[src/rtl/hazard_scoreboard_pkg.sv]
// Shared pipeline definitions: instruction encodings, hazard FSM states and
// forwarding-select codes used by the hazard scoreboard and its helpers.
package hazard_scoreboard_pkg;

  localparam int REG_AW = 5;
  localparam int CNT_W  = 2;

  typedef enum logic [6:0] {
    OP_LUI    = 7'b0110111,
    OP_AUIPC  = 7'b0010111,
    OP_JAL    = 7'b1101111,
    OP_JALR   = 7'b1100111,
    OP_BRANCH = 7'b1100011,
    OP_LOAD   = 7'b0000011,
    OP_STORE  = 7'b0100011,
    OP_OPIMM  = 7'b0010011,
    OP_OP     = 7'b0110011
  } opcode_t;

  typedef struct packed {
    opcode_t           opcode;
    logic [REG_AW-1:0] rd;
    logic [REG_AW-1:0] rs1;
    logic [REG_AW-1:0] rs2;
    logic              reg_write;
    logic              is_load;
  } instr_t;

  typedef enum logic [1:0] {
    ST_RUN      = 2'd0,
    ST_LD_WAIT  = 2'd1,
    ST_MEM_WAIT = 2'd2,
    ST_FLUSH    = 2'd3
  } state_t;

  typedef enum logic [1:0] {
    FWD_RF  = 2'b00,
    FWD_EX  = 2'b01,
    FWD_MEM = 2'b10,
    FWD_WB  = 2'b11
  } fwd_sel_t;

  // Counters stop at zero rather than wrapping to the maximum value.
  function automatic logic [CNT_W-1:0] sat_dec(input logic [CNT_W-1:0] cnt);
    logic [CNT_W-1:0] res;
    if (cnt == 2'd0) begin
      res = 2'd0;
    end else begin
      res = cnt - 2'd1;
    end
    return res;
  endfunction

endpackage

[src/rtl/hazard_scoreboard_fwd_match.sv]
// Per-source operand comparison: picks the youngest in-flight producer and
// flags a hit on a load still sitting in EX.
module fwd_match
  import hazard_scoreboard_pkg::*;
(
  input  logic [REG_AW-1:0] rs_addr,
  input  logic              rs_used,
  input  logic [REG_AW-1:0] ex_rd_addr,
  input  logic [REG_AW-1:0] mem_rd_addr,
  input  logic [REG_AW-1:0] wb_rd_addr,
  input  logic              ex_reg_write,
  input  logic              mem_reg_write,
  input  logic              wb_reg_write,
  input  logic              ex_is_load,
  output fwd_sel_t          fwd_sel,
  output logic              load_hit
);

  // Priority EX > MEM > WB; x0 is hard-wired zero and never forwards.
  always_comb begin
    fwd_sel  = FWD_RF;
    load_hit = 1'b0;
    if (rs_used && (rs_addr != 5'd0)) begin
      if (ex_reg_write && (rs_addr == ex_rd_addr)) begin
        fwd_sel  = FWD_EX;
        load_hit = ex_is_load;
      end else if (mem_reg_write && (rs_addr == mem_rd_addr)) begin
        fwd_sel = FWD_MEM;
      end else if (wb_reg_write && (rs_addr == wb_rd_addr)) begin
        fwd_sel = FWD_WB;
      end else begin
        fwd_sel = FWD_RF;
      end
    end else begin
      fwd_sel = FWD_RF;
    end
  end

endmodule

[src/rtl/hazard_scoreboard.sv]
// Pipeline hazard unit: operand forwarding selects plus a small FSM that
// sequences load-use stalls, memory-wait holds and redirect flushes.
module hazard_scoreboard
  import hazard_scoreboard_pkg::*;
#(
  parameter int NUM_SRC   = 2,
  parameter int LOAD_LAT  = 1,
  parameter int FLUSH_LEN = 1
) (
  input  logic                           clk,
  input  logic                           rst,
  input  logic [NUM_SRC-1:0][REG_AW-1:0] dec_rs_addr,
  input  logic [NUM_SRC-1:0]             dec_rs_used,
  input  logic [REG_AW-1:0]              ex_rd_addr,
  input  logic [REG_AW-1:0]              mem_rd_addr,
  input  logic [REG_AW-1:0]              wb_rd_addr,
  input  logic                           ex_regWrite,
  input  logic                           mem_regWrite,
  input  logic                           wb_regWrite,
  input  logic                           ex_is_load,
  input  logic                           mem_ready,
  input  logic                           redirect,
  output logic [NUM_SRC-1:0][1:0]        fwd_sel,
  output logic                           stall,
  output logic                           ex_bubble,
  output logic                           if_flush,
  output logic                           dec_flush,
  output logic [1:0]                     state
);

  localparam logic [CNT_W-1:0] LD_INIT = CNT_W'(LOAD_LAT - 1);
  localparam logic [CNT_W-1:0] FL_INIT = CNT_W'(FLUSH_LEN - 1);

  state_t           state_q, state_d;
  state_t           saved_q, saved_d;
  logic [CNT_W-1:0] ld_cnt_q, ld_cnt_d;
  logic [CNT_W-1:0] fl_cnt_q, fl_cnt_d;
  logic [NUM_SRC-1:0] load_hit_s;
  logic               load_use_s;

  for (genvar gi = 0; gi < NUM_SRC; gi++) begin : g_src
    fwd_sel_t sel_s;
    fwd_match u_match (
      .rs_addr       (dec_rs_addr[gi]),
      .rs_used       (dec_rs_used[gi]),
      .ex_rd_addr    (ex_rd_addr),
      .mem_rd_addr   (mem_rd_addr),
      .wb_rd_addr    (wb_rd_addr),
      .ex_reg_write  (ex_regWrite),
      .mem_reg_write (mem_regWrite),
      .wb_reg_write  (wb_regWrite),
      .ex_is_load    (ex_is_load),
      .fwd_sel       (sel_s),
      .load_hit      (load_hit_s[gi])
    );
    assign fwd_sel[gi] = sel_s;
  end

  // Several sources hitting the same load still yield a single stall sequence.
  assign load_use_s = |load_hit_s;
  assign state      = state_q;

  // State and counter registers.
  always_ff @(posedge clk) begin
    if (rst) begin
      state_q  <= ST_RUN;
      saved_q  <= ST_RUN;
      ld_cnt_q <= 2'd0;
      fl_cnt_q <= 2'd0;
    end else begin
      state_q  <= state_d;
      saved_q  <= saved_d;
      ld_cnt_q <= ld_cnt_d;
      fl_cnt_q <= fl_cnt_d;
    end
  end

  // Next state: memory hold freezes everything, then redirect, then load-use.
  always_comb begin
    state_d  = state_q;
    saved_d  = saved_q;
    ld_cnt_d = ld_cnt_q;
    fl_cnt_d = fl_cnt_q;
    if (!mem_ready) begin
      state_d = ST_MEM_WAIT;
      if (state_q != ST_MEM_WAIT) begin
        saved_d = state_q;
      end else begin
        saved_d = saved_q;
      end
    end else if (state_q == ST_MEM_WAIT) begin
      state_d = saved_q;
    end else if (redirect) begin
      ld_cnt_d = 2'd0;
      fl_cnt_d = FL_INIT;
      state_d  = (FLUSH_LEN > 1) ? ST_FLUSH : ST_RUN;
    end else begin
      case (state_q)
        ST_RUN: begin
          if (load_use_s) begin
            ld_cnt_d = LD_INIT;
            state_d  = (LOAD_LAT > 1) ? ST_LD_WAIT : ST_RUN;
          end else begin
            state_d = ST_RUN;
          end
        end
        ST_LD_WAIT: begin
          ld_cnt_d = sat_dec(ld_cnt_q);
          state_d  = (ld_cnt_q <= 2'd1) ? ST_RUN : ST_LD_WAIT;
        end
        ST_FLUSH: begin
          fl_cnt_d = sat_dec(fl_cnt_q);
          state_d  = (fl_cnt_q <= 2'd1) ? ST_RUN : ST_FLUSH;
        end
        default: begin
          state_d = ST_RUN;
        end
      endcase
    end
  end

  // Control outputs for the current cycle; reset silences all of them.
  always_comb begin
    stall     = 1'b0;
    ex_bubble = 1'b0;
    if_flush  = 1'b0;
    dec_flush = 1'b0;
    if (rst) begin
      stall = 1'b0;
    end else if (!mem_ready || (state_q == ST_MEM_WAIT)) begin
      stall = 1'b1;
    end else if (redirect) begin
      if_flush  = 1'b1;
      dec_flush = 1'b1;
    end else begin
      case (state_q)
        ST_RUN: begin
          stall     = load_use_s;
          ex_bubble = load_use_s;
        end
        ST_LD_WAIT: begin
          stall     = (ld_cnt_q != 2'd0);
          ex_bubble = (ld_cnt_q != 2'd0);
        end
        ST_FLUSH: begin
          if_flush  = 1'b1;
          dec_flush = 1'b1;
        end
        default: begin
          stall = 1'b0;
        end
      endcase
    end
  end

endmodule

[config.mk]
export PLATFORM = ihp-sg13g2
export DESIGN_NAME = hazard_scoreboard
export DESIGN_NICKNAME = d
export VERILOG_FILES = /design/src/rtl/hazard_scoreboard_pkg.sv /design/src/rtl/hazard_scoreboard_fwd_match.sv /design/src/rtl/hazard_scoreboard.sv
export SDC_FILE = /design/constraint.sdc
export NUM_CORES = 1
export LEC_CHECK = 0
export BUFFER_PORTS_ARGS = -buffer_cell sg13g2_buf_2
export CAP_MARGIN = 20
export CORE_AREA = 20 20 83 86
export DETAILED_ROUTE_END_ITERATION = 12
export DIE_AREA = 0 0 103 106
export PLACE_DENSITY = 0.85
export SLEW_MARGIN = 10
export SYNTH_ARGS = -nofsm -noshare
export SYNTH_HDL_FRONTEND = slang
export SYNTH_HIERARCHICAL = 1
export SYNTH_SLANG_ARGS = --single-unit
[constraint.sdc]
create_clock -name clk -period 1.4 [get_ports clk]
set_clock_uncertainty 0.05 [all_clocks]
set_input_delay 0.28 -clock clk [delete_from_list [all_inputs] [get_ports clk]]
set_output_delay 0.28 -clock clk [all_outputs]
set_load 0.02 [all_outputs]
After elaboration in Yosys (flattened, before gate mapping) --
Cells that the tools add are included.
Storage, ports and cells: register bits after elaboration 8, bits of input ports 35, logic and storage cells 80
Operators by class: add/sub/neg operators 2, equality and inequality tests 11, order comparisons 2, reduce and logical (&&, ||, !) cells 23, multiplexer cells 35, bitwise gates (word level) 2
Operator list (count):
- 2-to-1 mux 2 bit | 18
- == test 5 bit | 6
- 2-to-1 mux 1 bit | 14
- nonzero test 5 bit | 2
- logical AND 1 bit | 8
- case mux 2 bit (2 select lines) | 2
- logical NOT 2 bit | 3
- == test 2 bit (second input constant) | 2
- less-or-equal comparator 2 x 1 -> 1 bit (second input constant) | 2
- AND reduction 4 bit | 1
- nonzero test 2 bit | 2
- OR reduction 2 bit | 2
- subtractor 2 x 1 -> 2 bit (second input constant) | 2
- != test 3 bit (second input constant) | 1
- AND reduction 3 bit | 1
- nonzero test 3 bit | 1
- == test 2 x 1 -> 1 bit (second input constant) | 1
- != test 2 bit (second input constant) | 1
- NOT 1 bit | 2
- case mux 1 bit (2 select lines) | 1
- AND reduction 2 bit | 1
- logical NOT 1 bit | 1
- logical OR 1 bit | 1

Depth between registers and ports, before layout --
Gate-level depths: netlist of run 1.
depth after elaboration 9, depth in mapped cells 9, mapped depth without buffers 9

Cells and area by module --
The synthesis of run 1 kept the hierarchy.
Modules (own cells, without submodules):
- hazard_scoreboard | cells each 60, instances 1, area each 923.5 sq um
- fwd_match | cells each 29, instances 2, area each 372.0 sq um

Least setup slack after synthesis of run 1 --
OpenSTA, ideal clock, no wires.
kind input to output, start point input port dec_rs_addr[0] (netlist bit), end point output port stall, stages on the path 9, arrival time 1192 ps, path buffers 0, slack -122 ps, path through xor2_1 -> nor4_2 -> and3_1 -> nor2b_1 -> and2_1 -> nor3_1 -> a21oi_1 -> nand2_1 -> a21oi_1
On the way: word-level cells in the longest chain between the ends 9, elaborated cells between the ends (all ways) 11, those cells by class eq/ne: 1; mux: 6; reduce/logical: 4
RTL lines:
- from (decl) | RTL line hazard_scoreboard.sv:12 | input logic [NUM_SRC-1:0][REG_AW-1:0] dec_rs_addr,
- == test 5 bit | RTL line hazard_scoreboard_fwd_match.sv:24 | if (ex_reg_write && (rs_addr == ex_rd_addr)) begin
- logical AND 1 bit | RTL line hazard_scoreboard_fwd_match.sv:24
- 2-to-1 mux 1 bit | RTL line hazard_scoreboard_fwd_match.sv:24
- 2-to-1 mux 1 bit * | RTL line hazard_scoreboard_fwd_match.sv:23 | if (rs_used && (rs_addr != 5'd0)) begin
- via load_hit_s[0] | RTL line hazard_scoreboard.sv:38 | logic [NUM_SRC-1:0] load_hit_s;
- OR reduction 2 bit * | RTL line hazard_scoreboard.sv:60 | assign load_use_s = |load_hit_s;
- case mux 1 bit (2 select lines) * | RTL line hazard_scoreboard.sv:136 | case (state_q)
- 2-to-1 mux 1 bit * | RTL line hazard_scoreboard.sv:132 | end else if (redirect) begin
- 2-to-1 mux 1 bit * | RTL line hazard_scoreboard.sv:130 | end else if (!mem_ready || (state_q == ST_MEM_WAIT)) begin
- 2-to-1 mux 1 bit * | RTL line hazard_scoreboard.sv:128 | if (rst) begin
- to (decl) | RTL line hazard_scoreboard.sv:24 | output logic stall,
Mark *: on every way through the listed nets, which the timed path passes. The rest lies on a longest branch.

Worst setup path in the final report of run 1 --
start point input port ex_rd_addr[0], end point output port stall
On the way: word-level cells in the longest chain between the ends 9, elaborated cells between the ends (all ways) 13, those cells by class eq/ne: 2; mux: 8; reduce/logical: 3
RTL lines:
- from (decl) | RTL line hazard_scoreboard.sv:14 | input logic [REG_AW-1:0] ex_rd_addr,
- == test 5 bit | RTL line hazard_scoreboard_fwd_match.sv:24
- logical AND 1 bit | RTL line hazard_scoreboard_fwd_match.sv:24
- 2-to-1 mux 1 bit | RTL line hazard_scoreboard_fwd_match.sv:24
- 2-to-1 mux 1 bit | RTL line hazard_scoreboard_fwd_match.sv:23
- via load_hit_s[0] | RTL line hazard_scoreboard.sv:38
- OR reduction 2 bit | RTL line hazard_scoreboard.sv:60
- case mux 1 bit (2 select lines) | RTL line hazard_scoreboard.sv:136
- 2-to-1 mux 1 bit | RTL line hazard_scoreboard.sv:132
- 2-to-1 mux 1 bit | RTL line hazard_scoreboard.sv:130
- 2-to-1 mux 1 bit | RTL line hazard_scoreboard.sv:128
The timed path passes the listed nets, and every way through them passes these cells.

==> flow_summary.yaml, run 1 <==
outcome:
  status: "finished with violations"
  violations: "negative setup slack"
logic_synthesis:
  synth_seq_cells: 8
  synth_top_area_frac: 0.235
  yosys_warnings: 5
  synth_cell_types: 28
  synth_cells: 118
  synth_largest_area_cell: "dfrbpq_1"
  syn_avg_cell_area_sq_um: 14.1
  syn_area_sq_mm: 0.00167
  synth_area_leaders: "dfrbpq_1 (24%), xor2_1 (21%), xnor2_1 (5.2%), a21oi_1 (4.4%), mux2_1 (3.3%)"
  ys_seq_area_frac: 0.235
timing:
  period_needed_ns: 1.71
  period_share: 1.22
  rsz0062_at_grt: "yes"
  hold_viol_final: 0
  final_max_slew_viol_count: 0
  clock.fmax_ghz: 0.583
  setup_viol: 8
  drv_fanout: 0
  tightestPinTransition_ns: 0.162
  slew_headroom: 0.936
  timing.final.ws_setup_ns: -0.314
cells_and_area:
  drive_gt1_frac: 0.416
  area_growth_pct: 62.4
  n_antenna_cell: 0
  utilization: 0.717
  nets: 234
  final_cells: 197
power:
  p_clk_frac: 0.156
  switching_share: 0.245
  power.density_cell_area_mw_per_mm2: 232
  switching_power_mw: 0.154
  power_frac_comb: 0.351
  leakage_nw: 92.3
  power.internal_mw: 0.474
  vdd_drop_max_mv: 2.71
  p_seq_frac: 0.493
clock_network:
  cts_tree: "built"
  cts-buffers-inserted: 3
  clockBufferDepth: 2
  clockRootBuffer: "buf_2"
  ctsHoldBuffers: 0
  clk_latency_ns: 0.16
  cts.clk_slew.worst_paths_ns: 0.05
  htree_levels: 1
  clock_sinks: 8
global_route:
  antenna_found_initial: 0
  grt_usage: 0.0699
  grt_pass1_wl_microns: 8140
  grt_max_degree: 9
  grt_pass1_vias: 1144
  grt_remaining_overflow: 0
floorplanning:
  placementRows: 16
  nWellTaps: 0
  dieArea_sq_mm: 0.0109
  dieWidth_microns: 103
  coreArea_sq_mm: 0.00377
  pin_count: 45
  die_y_microns: 106
  start_util: 0.442
routing:
  drtIter0Drc: 83
  drt_pass1_iterations: 4
  drc: 0
  wl_metal3_microns: 1830
  metal4_length_microns: 391
  routedWlPerCell_microns: 28.7
  drtAntennaViolNets: 0
  vias: 1197
  drt_wl_total_microns: 5660
  wl_metal2_microns: 3440
  viasPerCell: 6.08
worst_setup_path:
  startpoint_type: "input pin"
  worst-path-max-fanout: 2
  path_class: "in2out"
  worst_ep_required_time_ns: 1.07
  cp-end-kind: "output port"
  crit_arrival_ns: 1.38
placement:
  dp_cells: 189
  dp_hpwl_microns: 4120
  place_congestion: 0.495
  io_buffers: 44
worst_hold_path:
  holdCritPathClass: "in2reg"
flow_run:
  max_cap_viol_count: 0
-- power groups by stage --
| stage | registers, mW | logic [mW] | clock network [mW] |
|---|---|---|---|
| floorplan | 0.315 | 0.0789 | 0 |
| global placement | 0.315 | 0.146 | 0 |
| detailed placement | 0.315 | 0.154 | 0 |
| CTS | 0.310 | 0.187 | 0.0969 |
| global route | 0.310 | 0.233 | 0.108 |
| finish | 0.310 | 0.220 | 0.0980 |
-- worst max-delay path, stage by stage --
cell     delay [ns]
buf_16         0.06
xor2_1         0.11
nor4_2         0.15
and3_1         0.17
nor2b_2        0.12
and2_1         0.11
nor3_2         0.04
a21oi_2        0.07
nand2_2        0.08
a21oi_2        0.10
buf_8          0.09
-- metrics by stage --
stage / setup TNS [ns] / worst slack (ns) / power [mW] / instance area (sq um) / hold slack [ns]
2_1_floorplan: -0.139 / -0.0664 / 0.394 / 1740 / 0.227
3_3_place_gp: -1.48 / -0.260 / 0.461 / 2230 / 0.241
3_5_place_dp: -1.64 / -0.273 / 0.469 / 2230 / 0.247
4_1_cts: -0.880 / -0.254 / 0.594 / 2520 / 0.244
5_1_grt: -1.60 / -0.372 / 0.650 / 2710 / 0.238
6_report: -1.17 / -0.314 / 0.629 / 2710 / 0.239
-- placed cells by master (no fill, tap or decap) --
cell      instances
or4_1             2
nand2_1           2
nor3_1            3
a21oi_1           4
a21oi_2           4
nor2b_1           2
nand2b_1          3
o21ai_1           5
nand3b_1          2
and3_2            2
nor3_2            3
buf_8            11
nor2_2            3
nor2b_2           4
nor4_2            6
tiehi             8
and2_1            3
xor2_1           24
buf_2            42
nand2_2           2
and3_1            2
nand3_1           4
dfrbpq_1          8
buf_1            19
a221oi_1          1
buf_16            4
or4_2             1
mux2_1            3
nand4_1           2
nor2_1            5
inv_1             7
xnor2_1           6
-- kinds of logic after synthesis --
family | synth area share
and+or+nand+nor | 0.314
xor gates and xnor gates | 0.261
buffers and inverters | 0.0729
muxes | 0.0326
DFF | 0.235
other | 0.00435
AOI/OAI and AO/OA | 0.0794
-- final timing paths --
check	from	end	slack, ns	depth (start not counted)
min	rst	saved_q[0]	0.24	2
max	ex_rd_addr[0]	stall	-0.31	11
max reg2reg	state[0]	ld_cnt_q[1]	0.41	5
min reg2reg	saved_q[0]	saved_q[0]	0.27	2
-- what timing repair did --
item	4_1_cts	5_1_grt
setup buffers	4	2
resized for setup	22	22
setup endpoints to repair	7	8
pin swaps	17	29
endpoints found under the hold margin	0	0
gates cloned	0	0
-- metal layers --
layer,global-route usage,up-vias,part of all wire
Metal1,-,562,-
Metal2,0.224,564,0.61
Metal3,0.0747,71,0.32
Metal4,0.00506,0,0.069
Metal5,0,-,0
-- Yosys cell counts --
library cell / instances
nand2_1: 3
buf_8: 1
nand3_1: 4
nor2_1: 7
o21ai_1: 5
nand2b_1: 3
xnor2_1: 6
nand3b_1: 2
nor4_1: 4
dfrbpq_1: 8
and2_1: 3
nand4_1: 2
mux2_1: 3
xor2_1: 24
buf_1: 2
or4_1: 2
a221oi_1: 1
a21oi_1: 8
buf_16: 1
nor4_2: 2
nor2_2: 1
nand2_2: 1
nor3_1: 6
inv_1: 7
or4_2: 1
tiehi: 1
and3_1: 4
nor2b_1: 6
-- sequential cells by signal, indices dropped and copies added, names as in the netlist --
name      cells
ld_cnt_q      2
state         2
saved_q       2
fl_cnt_q      2
-- area by class of cell --
| type | count | area (sq um) |
|---|---|---|
| clock buffer | 3 | 27.2 |
| fill | 167 | 1070 |
| inverter | 7 | 38.1 |
| multi-input combinational | 98 | 1260 |
| sequential | 8 | 392 |
| tie | 8 | 58.1 |
| timing repair buffer | 73 | 933 |
No activity file was read; power rests on OpenSTA's default activity.
==> run 2: changes to the inputs <==
--- a/config.mk
+++ b/config.mk
@@ -10,7 +10,7 @@
 export CORE_AREA = 20 20 83 86
 export DETAILED_ROUTE_END_ITERATION = 12
 export DIE_AREA = 0 0 103 106
-export PLACE_DENSITY = 0.85
+export PLACE_DENSITY = 0.82
 export SLEW_MARGIN = 10
 export SYNTH_ARGS = -nofsm -noshare
 export SYNTH_HDL_FRONTEND = slang
==> constraint.sdc (replaced) <==
create_clock -name clk -period 1.9 [get_ports clk]
set_clock_uncertainty 0.05 [all_clocks]
set_input_delay 0.38 -clock clk [delete_from_list [all_inputs] [get_ports clk]]
set_output_delay 0.38 -clock clk [all_outputs]
set_load 0.02 [all_outputs]
==> run 2 against run 1 <==
Effect of this change: via count shrank 15%; clock power is 32% lower; power shrank 34%; sequential share of layout area increased by 2.7 points; first-iteration DRC count grew 2.4%; critical endpoint unchanged; non-clock buffer count shrank 15; sequential power fell by 26%; the run now ends clean; final cell count shrank 7.6%; critical path depth unchanged.
==> flow_summary.yaml, run 2 (synthesis gave the netlist of run 1 again) <==
outcome:
  status: "complete, no violations"
floorplanning:
  die_y_microns: 106
  pin_count: 45
  dieWidth_microns: 103
  placementRows: 16
  coreArea_sq_mm: 0.00377
  nWellTaps: 0
  dieArea_sq_mm: 0.0109
  start_util: 0.442
routing:
  viasPerCell: 5.56
  wl_metal3_microns: 1700
  drt_wl_total_microns: 4270
  drt_pass1_iterations: 4
  drtAntennaViolNets: 0
  metal4_length_microns: 140
  wl_metal2_microns: 2420
  routedWlPerCell_microns: 23.4
  drtIter0Drc: 85
  vias: 1012
  drc: 0
timing:
  period_share: 0.987
  rsz0062_at_grt: "yes"
  slew_headroom: 0.922
  tns_ns: 0
  tightestPinTransition_ns: 0.196
  final_max_slew_viol_count: 0
  setup_viol: 0
  period_needed_ns: 1.88
  hold_viol_final: 0
  hold_slack_ns: 0.262
  clock.fmax_ghz: 0.533
  timing.final.ws_setup_ns: 0.0246
  drv_fanout: 0
global_route:
  grt_remaining_overflow: 0
  grt_pass1_vias: 1075
  grt_pass1_wl_microns: 6650
  grt_usage: 0.0557
  grt_max_degree: 9
  antenna_found_initial: 0
placement:
  place_congestion: 0.599
  placed_cell_area_sq_mm: 0.00214
  dp_hpwl_microns: 3710
  dp_slack_ns: 0.00409
  io_buffers: 44
  dp_cells: 179
clock_network:
  clockRootBuffer: "buf_2"
  clk_latency_ns: 0.15
  ctsHoldBuffers: 0
  htree_levels: 1
  clockBufferDepth: 2
  cts_tree: "built"
  cts.clk_slew.worst_paths_ns: 0.05
  clock_sinks: 8
  cts-buffers-inserted: 3
cells_and_area:
  n_antenna_cell: 0
  mostFrequentLayoutCells: "buf_2 (42), xor2_1 (24), buf_1 (14), dfrbpq_1 (8), tiehi (8)"
  nets: 219
  area_growth_pct: 36.8
  drive_gt1_frac: 0.324
  final_common_cell: "buf_2"
  final_cells: 182
  num-fill-cells: 211
  final_area_sq_mm: 0.00228
  utilization: 0.604
worst_setup_path:
  cp-end-kind: "output port"
  reg2reg_depth: 5
  path_class: "in2out"
  crit_arrival_ns: 1.45
  worst_ep_required_time_ns: 1.47
  worst-path-max-fanout: 4
  reg2reg_slack_ns: 0.76
  rr_startpoint: "state[0]"
  critPathCapture: "stall"
  crit_start: "dec_rs_addr[3]"
  rr_endpoint: "ld_cnt_q[0]"
  startpoint_type: "input pin"
power:
  vdd_drop_max_mv: 1.62
  power.density_cell_area_mw_per_mm2: 181
  leakage_nw: 106
  p_total_mw: 0.414
worst_hold_path:
  holdCritPathClass: "reg2reg"
flow_run:
  max_cap_viol_count: 0
## run 2: changes by cell type in the layout (fill, tap and decap cells not counted), sizes merged
cell | before | now
buf | 76 | 61
## run 2: worst max-delay path, cell delays in order
cell and delay (ns):
buf_4 0.07, xor2_1 0.11, nor4_2 0.15, and3_1 0.16, nor2b_2 0.10, and2_1 0.11
nor3_2 0.04, a21oi_2 0.07, nand2_2 0.08, a21oi_2 0.09, buf_8 0.09
## run 2: layout make-up
class | count | area (sq um) | share of cell area
repair buffers | 58 | 586 | 0.257
flip-flops and latches | 8 | 392 | 0.172
multi-input cells | 98 | 1180 | 0.517
clock buffers | 3 | 27.2 | 0.0119
tie cells | 8 | 58.1 | 0.0255
inverters | 7 | 38.1 | 0.0167
## run 2: worst min path at each step
stage	depth (start not counted)	end	startpoint	slack, ns
after floorplan	2	fl_cnt_q[1]	fl_cnt_q[1]	0.23
after global placement	2	fl_cnt_q[1]	fl_cnt_q[1]	0.24
after detailed placement	2	fl_cnt_q[1]	fl_cnt_q[1]	0.24
after CTS	2	fl_cnt_q[1]	fl_cnt_q[1]	0.26
after global routing	2	fl_cnt_q[1]	fl_cnt_q[1]	0.28
final	2	fl_cnt_q[1]	fl_cnt_q[1]	0.26
## run 2: timing repair
item,in CTS,in global routing
setup buffers,0,0
gates resized for setup,0,13
endpoints found under the hold margin,0,0
endpoints found under the setup margin,1,2
pin swaps,1,11
## run 2: routing by layer
| metal | part of all wire | global-route usage | vias to the layer above |
|---|---|---|---|
| Metal3 | 0.40 | 0.0787 | 35 |
| Metal4 | 0.033 | 0.00184 | 4 |
| Metal5 | 0.0023 | 0 | - |
| Metal1 | - | - | 532 |
| Metal2 | 0.57 | 0.154 | 441 |
## run 2: report_power, final
| part | internal, mW | switching (mW) |
|---|---|---|
| logic | 0.0624 | 0.0559 |
| clock network | 0.0312 | 0.0355 |
| registers | 0.228 | 0.000952 |
| total | 0.321 | 0.0923 |
